`config.mk`:
```
export PLATFORM = ihp-sg13g2
export DESIGN_NAME = rr_arb8_flat
export DESIGN_NICKNAME = d
export VERILOG_FILES = /design/src/rtl/rr_arb8_pkg.sv /design/src/rtl/rr_arb8_if.sv /design/src/rtl/rr_arb8_grant_dec.sv /design/src/rtl/rr_arb8.sv /design/src/flat_wrapper.sv
export SDC_FILE = /design/constraint.sdc
export NUM_CORES = 1
export LEC_CHECK = 0
export BUFFER_PORTS_ARGS = -buffer_cell sg13g2_buf_2
export CAP_MARGIN = 15
export CORE_UTILIZATION = 51
export DETAILED_ROUTE_END_ITERATION = 7
export HOLD_SLACK_MARGIN = 0.08
export PLACE_DENSITY = 0.72
export SYNTH_ARGS = -nofsm -noshare
export SYNTH_HDL_FRONTEND = slang
export SYNTH_SLANG_ARGS = --single-unit
```
`constraint.sdc`:
```
create_clock -name clk -period 1.3 [get_ports clk]
set_clock_uncertainty 0.15 [all_clocks]
set_input_delay 0.13 -clock clk [delete_from_list [all_inputs] [get_ports clk]]
set_output_delay 0.13 -clock clk [all_outputs]
set_load 0.01 [all_outputs]
```
`src/rtl/rr_arb8_pkg.sv`:
```
// Shared definitions for the eight-way round-robin arbiter.
//   arb_state_e : FSM encoding (IDLE = 1'b0, BUSY = 1'b1)
//   N_REQ       : number of requesters
//   IDX_W       : width of a requester index
package rr_arb8_pkg;

   localparam int N_REQ = 8;
   localparam int IDX_W = 3;

   typedef enum logic {
      ST_IDLE = 1'b0,
      ST_BUSY = 1'b1
   } arb_state_e;

endpackage

```
`src/rtl/rr_arb8_if.sv`:
```
// Handshake bundle between the requester bank and the arbiter.
//   req     : level request vector, bit i = requester i
//   done    : current owner finished
//   gnt     : one-hot grant, zero when nothing is granted
//   gnt_idx : binary index of the owner, holds its last value when idle
//   gnt_vld : a grant is held
//   timeout : one-cycle pulse on a forced release
// master = requester side, slave = arbiter side.
interface rr_arb8_if;
   import rr_arb8_pkg::*;

   logic [N_REQ-1:0] req;
   logic             done;
   logic [N_REQ-1:0] gnt;
   logic [IDX_W-1:0] gnt_idx;
   logic             gnt_vld;
   logic             timeout;

   modport master (
      output req, done,
      input  gnt, gnt_idx, gnt_vld, timeout
   );

   modport slave (
      input  req, done,
      output gnt, gnt_idx, gnt_vld, timeout
   );

endinterface

```
`src/rtl/rr_arb8_grant_dec.sv`:
```
// Enabled 3-to-8 decoder that turns the registered owner index into the
// one-hot grant vector.
//   en : decoder enable (grant valid)
//   a  : binary index
//   d  : one-hot output, all zeros when en = 0
module grant_dec
   import rr_arb8_pkg::*;
(
   input  logic             en,
   input  logic [IDX_W-1:0] a,
   output logic [N_REQ-1:0] d
);

   always_comb begin
      d = '0;
      if (en) begin
         d[a] = 1'b1;
      end
   end

endmodule

```
`src/rtl/rr_arb8.sv`:
```
// Round-robin arbiter sharing one resource among eight requesters.
// A grant is held until the owner raises done, drops its request, or the
// hold counter reaches MAX_HOLD-1 (forced release, flagged on timeout).
//   clk    : rising-edge clock
//   rst_n  : asynchronous active-low reset
//   arb_if : slave side of rr_arb8_if (req/done in, gnt/gnt_idx/gnt_vld/timeout out)
//
// state   | meaning
// --------+-----------------------------------------------------------
// IDLE    | no grant held; pick a winner from req starting at ptr
// BUSY    | grant held; count hold cycles and watch for release
module rr_arb8
   import rr_arb8_pkg::*;
#(
   parameter int unsigned MAX_HOLD = 16
) (
   input  logic        clk,
   input  logic        rst_n,
   rr_arb8_if.slave    arb_if
);

   localparam int               CNT_W    = $clog2(MAX_HOLD);
   localparam logic [CNT_W-1:0] CNT_LAST = CNT_W'(MAX_HOLD - 1);

   arb_state_e       state_q;
   logic [IDX_W-1:0] ptr_q;
   logic [IDX_W-1:0] gnt_idx_q;
   logic             gnt_vld_q;
   logic             timeout_q;
   logic [CNT_W-1:0] cnt_q;

   logic             rel_normal;
   logic             at_limit;
   logic [N_REQ-1:0] gnt_w;

   // First set bit of r scanning p, p+1, ... with 3-bit wrap.
   function automatic logic [IDX_W-1:0] rr_pick(
      input logic [N_REQ-1:0] r,
      input logic [IDX_W-1:0] p
   );
      logic [IDX_W-1:0] idx;
      logic [IDX_W-1:0] cand;
      logic             found;
      idx   = '0;
      found = 1'b0;
      for (int i = 0; i < N_REQ; i++) begin
         cand = p + IDX_W'(i);
         if (!found && r[cand]) begin
            idx   = cand;
            found = 1'b1;
         end
      end
      return idx;
   endfunction

   assign rel_normal = arb_if.done | ~arb_if.req[gnt_idx_q];
   assign at_limit   = (cnt_q == CNT_LAST);

   always_ff @(posedge clk or negedge rst_n) begin
      if (!rst_n) begin
         state_q   <= ST_IDLE;
         ptr_q     <= '0;
         gnt_idx_q <= '0;
         gnt_vld_q <= 1'b0;
         timeout_q <= 1'b0;
         cnt_q     <= '0;
      end else begin
         timeout_q <= 1'b0;
         case (state_q)
            ST_IDLE: begin
               if (|arb_if.req) begin
                  gnt_idx_q <= rr_pick(arb_if.req, ptr_q);
                  gnt_vld_q <= 1'b1;
                  cnt_q     <= '0;
                  state_q   <= ST_BUSY;
               end
            end
            ST_BUSY: begin
               cnt_q <= cnt_q + CNT_W'(1);
               if (rel_normal || at_limit) begin
                  gnt_vld_q <= 1'b0;
                  state_q   <= ST_IDLE;
                  ptr_q     <= gnt_idx_q + IDX_W'(1);
                  // A coincident done or dropped request wins over the limit.
                  timeout_q <= ~rel_normal;
               end
            end
            default: state_q <= ST_IDLE;
         endcase
      end
   end

   grant_dec u_grant_dec (
      .en (gnt_vld_q),
      .a  (gnt_idx_q),
      .d  (gnt_w)
   );

   assign arb_if.gnt     = gnt_w;
   assign arb_if.gnt_idx = gnt_idx_q;
   assign arb_if.gnt_vld = gnt_vld_q;
   assign arb_if.timeout = timeout_q;

endmodule

```
`src/flat_wrapper.sv`:
```
// flat-port wrapper written by rule: the top's interface ports become plain ports
module rr_arb8_flat import rr_arb8_pkg::*;
#(
   parameter int unsigned MAX_HOLD = 16
)
  (clk, rst_n, arb_if_req, arb_if_done, arb_if_gnt, arb_if_gnt_idx, arb_if_gnt_vld, arb_if_timeout);
  rr_arb8_if arb_if_i ();
  input  logic clk;
  input  logic rst_n;
  input wire logic [$bits(arb_if_i.req)-1:0] arb_if_req;
  input wire logic [$bits(arb_if_i.done)-1:0] arb_if_done;
  output wire logic [$bits(arb_if_i.gnt)-1:0] arb_if_gnt;
  output wire logic [$bits(arb_if_i.gnt_idx)-1:0] arb_if_gnt_idx;
  output wire logic [$bits(arb_if_i.gnt_vld)-1:0] arb_if_gnt_vld;
  output wire logic [$bits(arb_if_i.timeout)-1:0] arb_if_timeout;
  assign arb_if_i.req = arb_if_req;
  assign arb_if_i.done = arb_if_done;
  assign arb_if_gnt = arb_if_i.gnt;
  assign arb_if_gnt_idx = arb_if_i.gnt_idx;
  assign arb_if_gnt_vld = arb_if_i.gnt_vld;
  assign arb_if_timeout = arb_if_i.timeout;
  rr_arb8 #(.MAX_HOLD(MAX_HOLD)) u_core (.clk(clk), .rst_n(rst_n), .arb_if(arb_if_i));
endmodule
```
# --- After elaboration in Yosys (flattened, before gate mapping) ---
# Cells that the tools add are included.
op_classes:
  addsub: 9
  n_lt_le_gt_ge: 10
  n_eq_ne: 3
  muxes: 60
  n_bitwise: 4
  n_reduce_logical: 20
ops:
  columns: ["op", "count"]
  rows:
  - ["$mux W1", 37]
  - ["$lt A3 B4 Y1 const B", 9]
  - ["$bmux W1 S3", 9]
  - ["$mux W3", 8]
  - ["$add A3 B3 Y3 const B", 4]
  - ["$logic_and A1 B1 Y1", 8]
  - ["$mux W8", 1]
  - ["$pmux W4 S2", 1]
  - ["$reduce_or A8 Y1", 1]
  - ["$logic_not A1 Y1", 7]
  - ["$add A3 B1 Y3 const B", 2]
  - ["$add A3 B2 Y3 const B", 2]
  - ["$reduce_and A2 Y1", 3]
  - ["$add A4 B1 Y4 const B", 1]
  - ["$eq A4 B4 Y1 const B", 1]
  - ["$mux W4", 1]
  - ["$pmux W1 S2", 2]
  - ["$demux W1 S3", 1]
  - ["$ge A3 B1 Y1 const B", 1]
  - ["$not A1 Y1", 3]
  - ["$ne A2 B1 Y1 const B", 1]
  - ["$ne A2 B2 Y1 const B", 1]
  - ["$logic_or A1 B1 Y1", 1]
  - ["$or A1 B1 Y1", 1]
totals:
  regBits: 13
  inputBits: 11
  out_inout_bits: 13
  word_cells: 112

# --- Depth between registers and ports, before layout ---
# Gate-level depths: netlist (run 1).
logic_depth:
  word_depth: 38
  depth_mapped: 9
  ltp_nobuf: 7

# --- By module ---
# Synthesis (run 1) repeated with hierarchy kept, for this count alone.
unflattened:
  hier_cells: 167
  area_unflattened_um2: 2598.1
by_module_without_submodules:
  columns: ["module", "n_inst", "cells_each", "area_each_um2", "seq_area_each_um2"]
  rows:
  - ["rr_arb8", 1, 154, 2478.3, 636.9]
  - ["grant_dec", 1, 13, 119.8, 0.0]

# --- Least setup slack after synthesis (run 1) ---
# OpenSTA, ideal clock, no wires.
synth_timing:
  path_type: "register -> register"
  startpoint: "reg u_core.ptr_q[1]"
  endpoint: "reg u_core.gnt_idx_q[0] (netlist: u_core.arb_if.gnt_idx[0])"
  setup_ps: 139
  arrival_ps: 1171
  path_slack_ps: -160
  path_stages_with_launch: 9
  n_path_buf: 1
  cell_sequence: "dfrbpq_1 buf_16 mux2_1 mux2_2 mux2_2 nor4_1 nor2_1 and4_1 a221oi_1"
synth_via:
  elab_chain_len: 38
  elab_cells_between_ends: 66
  cone_classes: "add/sub: 7; mux: 45; reduce/logical: 14"
synth_lines:
  columns: ["element", "line_no", "text"]
  rows:
  - ["from (decl)", "rr_arb8.sv:26", "logic [IDX_W-1:0] ptr_q;"]
  - ["from (signal assigned)", "rr_arb8.sv:83", "ptr_q <= gnt_idx_q + IDX_W'(1);"]
  - ["$bmux W1 S3", "rr_arb8.sv:48", "if (!found && r[cand]) begin"]
  - ["$mux W1 (implied by the code)", "rr_arb8.sv:48", null]
  - ["$mux W1", "rr_arb8.sv:48", null]
  - ["$mux W1", "rr_arb8.sv:71", "if (|arb_if.req) begin"]
  - ["$mux W1", "rr_arb8.sv:69", "case (state_q)"]
  - ["$logic_not A1 Y1", "rr_arb8.sv:48", null]
  - ["$logic_and A1 B1 Y1", "rr_arb8.sv:48", null]
  - ["$mux W1", "rr_arb8.sv:48", null]
  - ["[... 22 more ...]", null, null]
  - ["$logic_not A1 Y1", "rr_arb8.sv:48", null]
  - ["$logic_and A1 B1 Y1", "rr_arb8.sv:48", null]
  - ["$mux W1", "rr_arb8.sv:48", null]
  - ["$mux W1", "rr_arb8.sv:71", null]
  - ["$mux W1", "rr_arb8.sv:69", null]
  - ["$logic_not A1 Y1", "rr_arb8.sv:48", null]
  - ["$logic_and A1 B1 Y1", "rr_arb8.sv:48", null]
  - ["$mux W3 (*)", "rr_arb8.sv:48", null]
  - ["to (signal assigned)", "rr_arb8.sv:72", "gnt_idx_q <= rr_pick(arb_if.req, ptr_q);"]
  - ["to (decl)", "rr_arb8.sv:27", "logic [IDX_W-1:0] gnt_idx_q;"]
# Mark *: on every way between the ends. The rest lies on a longest branch, timed or not. The select of a mux whose other input is x is not followed.
# A chain may end at the register's enable or synchronous reset.

# --- Worst setup path after layout (run 1) ---
layout_timing:
  startpoint: "reg u_core.ptr_q[1]"
  endpoint: "reg u_core.gnt_idx_q[1] (netlist: u_core.arb_if.gnt_idx[1])"
# Same word-level chain as after synthesis.

==> results of run 1 <==
power groups by stage:
| stage | Sequential [mW] | Clock, mW | Combinational (mW) |
|---|---|---|---|
| 6_report | 0.952 | 0.179 | 3.40 |
| 5_1_grt | 0.969 | 0.196 | 3.62 |
| 4_1_cts | 0.946 | 0.179 | 3.12 |
| 3_5_place_dp | 0.949 | 0 | 2.76 |
| 3_3_place_gp | 0.936 | 0 | 2.64 |
| 2_1_floorplan | 0.911 | 0 | 2.01 |
cells in the mapped netlist (2+ instances only):
cell type,instances,area (um^2)
dfrbpq_1,13,637
a221oi_1,2,29.0
inv_1,9,49.0
nor2_1,19,138
nand3b_1,5,63.5
nor4_1,2,21.8
buf_1,3,21.8
a21oi_1,13,118
mux2_2,3,59.9
xor2_1,3,43.5
o21ai_1,14,127
a21o_1,5,63.5
buf_16,2,90.7
nand2_1,16,116
nor2_2,3,32.7
nand4_1,2,21.8
buf_2,12,109
nand3_1,8,72.6
and4_1,2,29.0
mux2_1,11,200
nor3_1,6,54.4
xnor2_1,2,29.0
nand2b_1,7,63.5
mux4_1,13,495
a22oi_1,7,75.9
nor2b_1,6,54.4
timing repair:
item	4_1_cts	5_1_grt
endpoints found under the setup margin	7	19
hold buffers	2	0
setup buffers	26	7
hold endpoints to repair	6	0
resized for setup	8	10
pin swaps	10	10
kinds of logic (layout without fill, tap and decap cells):
group	Yosys count	in the layout	share of synthesized area
and+or+nand+nor	82	82	0.256
AOI/OAI and AO/OA	41	41	0.141
buffers and inverters	28	139	0.103
muxes	27	27	0.258
DFF	13	13	0.217
xor gates and xnor gates	5	5	0.0248
worst max-delay path by stage:
stage / start / to / slack [ns]
after floorplan: u_core.ptr_q[0]$_DFFE_PN0P_ / u_core.arb_if.gnt_idx[1]$_DFFE_PN0P_ / -0.12
after global placement: u_core.ptr_q[1]$_DFFE_PN0P_ / u_core.arb_if.gnt_idx[1]$_DFFE_PN0P_ / -0.15
after detailed placement: u_core.ptr_q[0]$_DFFE_PN0P_ / u_core.arb_if.gnt_idx[1]$_DFFE_PN0P_ / -0.24
after CTS: u_core.ptr_q[1]$_DFFE_PN0P_ / u_core.arb_if.gnt_idx[1]$_DFFE_PN0P_ / -0.22
after global routing: u_core.ptr_q[1]$_DFFE_PN0P_ / u_core.arb_if.gnt_idx[1]$_DFFE_PN0P_ / -0.40
final: u_core.ptr_q[1]$_DFFE_PN0P_ / u_core.arb_if.gnt_idx[1]$_DFFE_PN0P_ / -0.32
metal layers:
metal,up-vias,GRT usage,wire [um]
Metal5,-,0,19
Metal4,4,0.00510,1050
Metal3,192,0.127,3440
Metal2,989,0.245,4100
Metal1,952,-,-
final cells by class:
class / count / area (um^2)
Clock inverter: 1 / 5.44
Inverter: 10 / 58.1
Sequential cell: 13 / 642
Multi-Input combinational cell: 155 / 2060
Clock buffer: 3 / 43.5
Fill cell: 223 / 1420
Timing Repair Buffer: 125 / 1190
per-stage QoR:
step / hold slack, ns / instances
2_1_floorplan: 0.0387 / 196
3_3_place_gp: 0.121 / 270
3_5_place_dp: 0.119 / 270
4_1_cts: 0.160 / 302
5_1_grt: 0.179 / 307
6_report: 0.158 / 307
flip-flops by register name (all words and copies together) (netlist names):
name / count
u_core.arb_if.gnt_vld: 1
u_core.ptr_q: 3
u_core.cnt_q: 4
u_core.arb_if.timeout: 1
u_core.state_q: 1
u_core.arb_if.gnt_idx: 3
worst reg2reg max path: stages, from the launching register on:
cell and delay (ns):
dfrbpq_2 0.22, buf_8 0.09, buf_2 0.08, nand2_2 0.07
xor2_1 0.13, mux2_2 0.19, buf_1 0.09, nor2_1 0.05
a22oi_1 0.09, a21oi_1 0.10, or4_1 0.22
==> impl_metrics.json, run 1 <==
{
  "dr.pass1.iters": 5,
  "max_stage_delay_ns": 0.22,
  "place.gp.congestion": 0.529,
  "cap_violations": 0,
  "hold_violations": 0,
  "antenna_found_initial": 0,
  "avgSynthCellArea_um2": 14.9,
  "drive_gt1_frac": 0.241,
  "hp-class": "flop to flop",
  "io_pins": 24,
  "hold_path.startpoint": "u_core.cnt_q[2]$_DFFE_PN0P_",
  "routed_via_density": 6.96,
  "fmax_ghz": 0.619,
  "finalWirelength_um": 8610,
  "post-route-util": 0.739,
  "num_antenna_cells": 0,
  "min_to": "u_core.cnt_q[2]$_DFFE_PN0P_",
  "switchingPower_mw": 1.82,
  "status": "complete, but fails checks",
  "htreeDepth": 1,
  "die_area_mm2": 0.0123,
  "reg2reg_depth": 10,
  "clockBufferDepth": 2,
  "groute.usage.overall": 0.0902,
  "r2r-end": "u_core.arb_if.gnt_idx[1]$_DFFE_PN0P_",
  "power_frac_seq": 0.210,
  "worst-slew-pin-transition_ns": 0.190,
  "cts_root_buf": "buf_4",
  "clockPowerShare": 0.040,
  "vias": 2137,
  "synth_ff_type": "dfrbpq_1",
  "grt_pass1_wl_um": 12600,
  "finalNetCount": 319,
  "synth_seq_area_share": 0.217,
  "syn-cell-area_mm2": 0.00293,
  "crit_buf_inv": 3,
  "core_mm2": 0.00541,
  "areaGrowthSynthToFinish_pct": 36.5,
  "leakage_nw": 124,
  "detail_route.wl_per_cell_um": 28.0,
  "grt_pass1_vias": 1921,
  "tns_ns": -0.998,
  "synthDistinctLibCells": 34,
  "max_slew_margin": 0.924,
  "setup_viol": 6,
  "yosys_warnings": 1,
  "comb_power_share": 0.751,
  "drt_iter0_markers": 178,
  "start_kind": "flop",
  "end_kind": "flop",
  "rsz0062_at_grt": "yes",
  "peakVddDrop_mv": 10.2,
  "power_density_mw_per_mm2": 1130,
  "r2r-start": "u_core.ptr_q[1]$_DFFE_PN0P_",
  "placed_area_mm2": 0.00355,
  "cp.depth": 10,
  "cp_top_family": "simple AND/OR/NAND/NOR gates",
  "cp_max_fo": 6,
  "final_common_cell": "buf_1",
  "period_share": 1.24,
  "cts_buffers": 3,
  "grt_max_degree": 9,
  "drcViolationCount": 0,
  "synthCells": 196,
  "cp.arrival_ns": 1.52,
  "clock_latency_ns": 0.18,
  "final_max_slew_viol_count": 0,
  "synth-seq-cells": 13,
  "dpl.hpwl_um": 5950,
  "crit_required_ns": 1.20,
  "fin_ws_ns": -0.317,
  "initial_core_util": 0.541,
  "worstPathCellList": "buf_8 > buf_2 > nand2_2 > xor2_1 > mux2_2 > buf_1 > nor2_1 > a22oi_1 > a21oi_1 > or4_1",
  "drv_fanout": 0,
  "reg2reg_setup_slack_ns": -0.32,
  "tapCellCount": 0,
  "p_int_mw": 2.71,
  "cts_tree": "built",
  "chipWidth_um": 111,
  "p_total_mw": 4.54,
  "cts.sinks": 13,
  "crit_type": "flop to flop",
  "ant_nets": 0,
  "mostFrequentLayoutCells": "buf_1 (77), buf_2 (36), nor2_1 (18), o21ai_1 (14), mux4_1 (13)",
  "failed_checks": "negative setup slack",
  "syn_nets": 207,
  "numPortBuffers": 23,
  "cts.clk_slew.worst_paths_ns": 0.06,
  "hold_path_depth": 1,
  "stdcell_area_mm2": 0.00400,
  "cpMaxStageDelayCell": "dfrbpq_2",
  "die_h_um": 111,
  "p_sw_frac": 0.402,
  "grt_overflow": 0,
  "rows": 19,
  "period_needed_ns": 1.62,
  "pre_cts_ws_ns": -0.237
}
Note: power is estimated with default switching activity, not from simulation.
==> run 2: changes to the inputs <==
==> constraint.sdc (replaced) <==
create_clock -name clk -period 1.3 [get_ports clk]
set_clock_uncertainty 0.15 [all_clocks]
set_input_delay 0.325 -clock clk [delete_from_list [all_inputs] [get_ports clk]]
set_output_delay 0.325 -clock clk [all_outputs]
set_load 0.01 [all_outputs]
==> run 2 against run 1 <==
Effect of this change: the flow still finishes with violations (negative setup slack); fmax rose by 2.5%; power fell by 7.6%; clock-buffer cell count did not move; utilization rose by 1.9 points; first-iteration DRC count rose by 1.7%; register-to-register slack improved by 0.04 ns; cell count fell by 3.6%; sequential cell count did not move; setup slack improved by 0.040 ns; global-route usage fell by 0.92 points; hold slack got worse by 0.021 ns; highest routed layer is now Metal4.
==> impl_metrics.json, run 2 (synthesized netlist as in run 1, its figures left out) <==
{
  "placed_area_mm2": 0.00364,
  "setup_viol": 9,
  "final_max_slew_viol_count": 0,
  "cts_root_buf": "buf_4",
  "vias": 1967,
  "areaGrowthSynthToFinish_pct": 40.1,
  "die_area_mm2": 0.0123,
  "fin_ws_ns": -0.277,
  "crit_required_ns": 1.21,
  "hp-class": "primary input to flop",
  "final_common_cell": "buf_1",
  "drive_gt1_frac": 0.291,
  "cpMaxStageDelayCell": "mux4_1",
  "start_kind": "flop",
  "detail_route.wl_per_cell_um": 26.7,
  "failed_checks": "negative setup slack",
  "cts_tree": "built",
  "end_kind": "flop",
  "drcViolationCount": 0,
  "largest_register_ffs": 4,
  "stdcell_area_mm2": 0.00410,
  "period_needed_ns": 1.58,
  "dr.pass1.iters": 4,
  "cp_max_fo": 8,
  "clockBufferDepth": 2,
  "leakage_nw": 121,
  "cp_top_family": "simple AND/OR/NAND/NOR gates",
  "worstPathCellList": "buf_8 > mux4_1 > mux2_1 > nand2b_2 > nor4_2 > a21oi_2 > o21ai_1 > or4_1",
  "max_slew_margin": 0.928,
  "finalWirelength_um": 7920,
  "drt_iter0_markers": 181,
  "routed_via_density": 6.65,
  "core_mm2": 0.00541,
  "p_total_mw": 4.19,
  "grt_pass1_wl_um": 11500,
  "mostFrequentLayoutCells": "buf_1 (65), buf_2 (24), buf_8 (19), nor2_1 (15), o21ai_1 (14)",
  "dpl.hpwl_um": 5730,
  "tapCellCount": 0,
  "crit_type": "flop to flop",
  "ant_nets": 0,
  "post-route-util": 0.758,
  "die_h_um": 111,
  "io_pins": 24,
  "place.gp.congestion": 0.518,
  "power_density_mw_per_mm2": 1020,
  "htreeDepth": 1,
  "peakVddDrop_mv": 14.0,
  "cts.clk_slew.worst_paths_ns": 0.05,
  "whs_ns": 0.137,
  "groute.usage.overall": 0.0810,
  "dp_cells": 279,
  "antenna_found_initial": 0,
  "cp.arrival_ns": 1.49,
  "numPortBuffers": 23,
  "rsz0062_at_grt": "yes",
  "hold_violations": 0,
  "grt_overflow": 0,
  "fmax_ghz": 0.634,
  "ctsHoldBuffers": 0,
  "chipWidth_um": 111,
  "max_stage_delay_ns": 0.25,
  "period_share": 1.21,
  "worst-slew-pin-transition_ns": 0.181,
  "crit_buf_inv": 1,
  "initial_core_util": 0.541,
  "tns_ns": -0.970,
  "status": "complete, but fails checks",
  "grt_pass1_vias": 1884,
  "rows": 19,
  "pre_cts_ws_ns": -0.315,
  "cts.sinks": 13,
  "clock_latency_ns": 0.18,
  "stdcell_count": 296,
  "largest-register": "u_core.cnt_q",
  "cap_violations": 0,
  "grt_max_degree": 9,
  "cts_buffers": 3,
  "num_antenna_cells": 0,
  "drv_fanout": 0,
  "finalNetCount": 308
}
==> run 2: cell count changes in the layout (fill, tap and decap cells not counted), sizes merged <==
cell,delta
buf,-9
dlygate4sd3,-2
==> run 2: worst paths after layout <==
check	startpoint	end	slack, ns	cells after the start
worst min register to register	u_core.cnt_q[2]$_DFFE_PN0P_	u_core.cnt_q[2]$_DFFE_PN0P_	0.17	1
worst max-delay path	u_core.ptr_q[1]$_DFFE_PN0P_	u_core.arb_if.gnt_idx[1]$_DFFE_PN0P_	-0.28	8
worst max register to register	u_core.ptr_q[1]$_DFFE_PN0P_	u_core.arb_if.gnt_idx[1]$_DFFE_PN0P_	-0.28	8
worst min-delay path	arb_if_done	u_core.arb_if.timeout$_DFF_PN0_	0.14	2
min in group asynchronous	rst_n	u_core.cnt_q[2]$_DFFE_PN0P_	0.22	1
max in group asynchronous	rst_n	u_core.ptr_q[2]$_DFFE_PN0P_	0.56	2
==> run 2: worst reg2reg max path, stage by stage, from the launching register on <==
cell and delay, ns:
dfrbpq_2 0.23, buf_8 0.11, mux4_1 0.25, mux2_1 0.14
nand2b_2 0.13, nor4_2 0.20, a21oi_2 0.06, o21ai_1 0.09
or4_1 0.10
==> run 2: metal layers <==
| metal | track usage | routed length [um] | up-vias |
|---|---|---|---|
| Metal1 | - | - | 937 |
| Metal2 | 0.217 | 4190 | 907 |
| Metal5 | 0 | 0 | - |
| Metal3 | 0.115 | 3000 | 123 |
| Metal4 | 0.00628 | 720 | 0 |
==> run 2: cell type report <==
type,count,area (um^2)
clock inverter,1,5.44
multi-input combinational,155,2090
timing repair buffer,114,1260
fill,226,1310
clock buffer,3,43.5
sequential,13,644
inverter,10,59.9
==> run 2: repair_timing <==
| item | CTS | global route |
|---|---|---|
| resized for setup | 18 | 35 |
| pin swaps | 6 | 6 |
| setup buffers | 7 | 7 |
| cloned | 0 | 0 |
| setup endpoints to repair | 20 | 21 |
==> run 2: power breakdown <==
part	internal (mW)	total, mW	switching (mW)
combinational	1.62	3.06	1.44
clock	0.0876	0.178	0.0903
sequential	0.807	0.954	0.148
total	2.51	4.19	1.68
==> run 3: changes to the inputs <==
- ABC_AREA: unset -> 1
- PLACE_DENSITY: 0.72 -> 0.74
==> run 3 against run 2 <==
Effect of this change: setup slack lost 0.13 ns; first-iteration DRC count shrank 30%; clock-buffer cell count is the same; utilization grew 7.4 points; hold slack gained 0.045 ns; cell count grew 10%; area after synthesis shrank 21%; the flow still finishes with violations (negative setup slack); critical endpoint unchanged; critical path depth grew 7; non-clock buffer count grew 6; highest routed layer unchanged; register-to-register slack lost 0.13 ns.
==> impl_metrics.json, run 3 <==
{
  "status": "complete, but fails checks",
  "failed_checks": "negative setup slack",
  "synth.area.top_cells": "dfrbpq_1 (28%), nand2_1 (16%), nand3_1 (11%)",
  "routed_via_density": 5.77,
  "synth-seq-cells": 13,
  "cts.clk_slew.worst_paths_ns": 0.08,
  "yosys_warnings": 1,
  "metal4_wirelength_um": 848,
  "groute.usage.overall": 0.0838,
  "min_to": "u_core.cnt_q[0]$_DFFE_PN0P_",
  "synth_seq_area_share": 0.276,
  "final_common_cell": "buf_1",
  "clockBufferDepth": 2,
  "place.gp.congestion": 0.515,
  "cp_max_fo": 5,
  "syn-cell-area_mm2": 0.00231,
  "finalWirelength_um": 6980,
  "final_max_slew_viol_count": 0,
  "ctsHoldBuffers": 0,
  "hold_path.startpoint": "u_core.cnt_q[0]$_DFFE_PN0P_",
  "cts_buffers": 3,
  "crit_required_ns": 1.21,
  "io_pins": 24,
  "r2r-end": "u_core.arb_if.gnt_idx[1]$_DFFE_PN0P_",
  "die_h_um": 102,
  "fmax_ghz": 0.586,
  "period_needed_ns": 1.71,
  "detail_route.wl_per_cell_um": 21.4,
  "grt_max_degree": 9,
  "start_kind": "flop",
  "drive_gt1_frac": 0.301,
  "fillers": 159,
  "period_share": 1.31,
  "largest-register": "u_core.cnt_q",
  "end_kind": "flop",
  "max_slew_margin": 0.917,
  "yosys.area.top_type": "dfrbpq_1",
  "setup_viol": 15,
  "hold_path_depth": 1,
  "grt_pass1_wl_um": 10200,
  "mostFrequentLayoutCells": "buf_1 (80), nand2_1 (32), buf_2 (32), nand3_1 (29), nand2_2 (24)",
  "numPortBuffers": 23,
  "dr.pass1.iters": 4,
  "synthTopCellsByCount": "nand2_1 (52), nand3_1 (29), inv_1 (22), nor2_1 (16), dfrbpq_1 (13)",
  "synth_ff_type": "dfrbpq_1",
  "largest_register_ffs": 4,
  "synthDistinctLibCells": 27,
  "multi_input_area_mm2": 0.00164,
  "grt_overflow": 0,
  "cp.arrival_ns": 1.62,
  "synthCells": 206,
  "dpl.hpwl_um": 4760,
  "drt_iter0_markers": 126,
  "cap_violations": 0,
  "tapCellCount": 0,
  "cts_tree": "built",
  "r2r-start": "u_core.ptr_q[0]$_DFFE_PN0P_",
  "num_antenna_cells": 0,
  "clock_latency_ns": 0.17,
  "drv_fanout": 0,
  "synth_top_area_share": 0.276,
  "core_mm2": 0.00429,
  "regArea_um2": 644,
  "hp-class": "flop to flop",
  "vias": 1881,
  "crit_type": "flop to flop",
  "syn_nets": 217,
  "reg2reg_depth": 15,
  "cts_root_buf": "buf_2",
  "reg2reg_setup_slack_ns": -0.41,
  "chipWidth_um": 102,
  "htreeDepth": 1,
  "fin_ws_ns": -0.407,
  "tns_ns": -1.87,
  "worst-slew-pin-transition_ns": 0.209,
  "wl_metal2_um": 3840,
  "die_area_mm2": 0.0105,
  "hold_violations": 0,
  "grt_pass1_vias": 1749,
  "cts.sinks": 13,
  "finalNetCount": 338,
  "drcViolationCount": 0,
  "ant_nets": 0,
  "antenna_found_initial": 0,
  "avgSynthCellArea_um2": 11.2,
  "areaGrowthSynthToFinish_pct": 54.6,
  "dr_wl_metal3_um": 2290,
  "initial_core_util": 0.538,
  "synth.most_common_cell": "nand2_1",
  "rows": 17,
  "rsz0062_at_grt": "yes"
}
run 3: cell types whose count changed in the layout (fill, tap and decap cells not counted), sizes merged, moves of 5 or more:
cell,change
nand2,+40
mux4,-13
nand3,+21
inv,+13
mux2,-13
nand3b,-5
buf,+6
run 3: repair_timing:
action / 4_1_cts / 5_1_grt
gates cloned: 0 / 0
pin swaps: 6 / 10
setup endpoints to repair: 12 / 19
resized for setup: 21 / 46
setup buffers: 16 / 12
run 3: cell type report:
class | count | share of cell area
clock buffer | 3 | 0.00763
sequential | 13 | 0.181
timing repair buffer | 120 | 0.308
inverter | 23 | 0.0422
multi-input combinational | 166 | 0.460
clock inverter | 1 | 0.00153
run 3: cells by family after synthesis:
logic type,count (synthesis),share of synthesized area
compound gates,25,0.102
xor+xnor,5,0.0314
buf+inv,27,0.0849
flops,13,0.276
mux,1,0.00786
simple gates,135,0.498
run 3: through the flow:
step | util | area (um^2) | std cells | hold WS [ns] | setup slack [ns]
6_report | 0.832 | 3570 | 326 | 0.182 | -0.407
5_1_grt | 0.832 | 3570 | 326 | 0.202 | -0.521
4_1_cts | 0.752 | 3220 | 315 | 0.172 | -0.315
3_5_place_dp | 0.694 | 2980 | 295 | 0.151 | -0.436
3_3_place_gp | 0.694 | 2980 | 295 | 0.139 | -0.305
2_1_floorplan | - | 2320 | 206 | 0.126 | -0.165
run 3: worst max-delay path, cell delays in order (launching register included):
cell and delay [ns]:
dfrbpq_2 0.23, buf_8 0.09, buf_8 0.08, xor2_1 0.12, nand2_1 0.08, nand2_2 0.05
nand2_2 0.04, nand2_2 0.06, nor3_2 0.14, buf_1 0.11, nand4_1 0.16, a21oi_1 0.11
nor2_1 0.04, nand2_1 0.04, nor2b_1 0.05, nor2b_2 0.05
run 3: how the worst max path moves through the flow:
stage | to | start | depth (start not counted) | slack [ns]
finish | u_core.arb_if.gnt_idx[1]$_DFFE_PN0P_ | u_core.ptr_q[0]$_DFFE_PN0P_ | 15 | -0.41
floorplan | u_core.arb_if.gnt_idx[1]$_DFFE_PN0P_ | u_core.ptr_q[0]$_DFFE_PN0P_ | 14 | -0.16
CTS | u_core.arb_if.gnt_idx[1]$_DFFE_PN0P_ | u_core.ptr_q[0]$_DFFE_PN0P_ | 14 | -0.31
global placement | u_core.arb_if.gnt_idx[1]$_DFFE_PN0P_ | u_core.ptr_q[0]$_DFFE_PN0P_ | 13 | -0.30
detailed placement | u_core.arb_if.gnt_idx[1]$_DFFE_PN0P_ | u_core.ptr_q[0]$_DFFE_PN0P_ | 14 | -0.44
global route | u_core.arb_if.gnt_idx[1]$_DFFE_PN0P_ | u_core.ptr_q[0]$_DFFE_PN0P_ | 15 | -0.52
run 3: metal layers:
metal   vias up  GRT usage  share of wire
Metal2      820      0.246           0.55
Metal3      132      0.102           0.33
Metal5        -          0              0
Metal4        0    0.00938           0.12
Metal1      929          -              -
Power of run 3 is not shown: default switching activity piles up to over one toggle a cycle in this logic, so the estimate is an artifact.
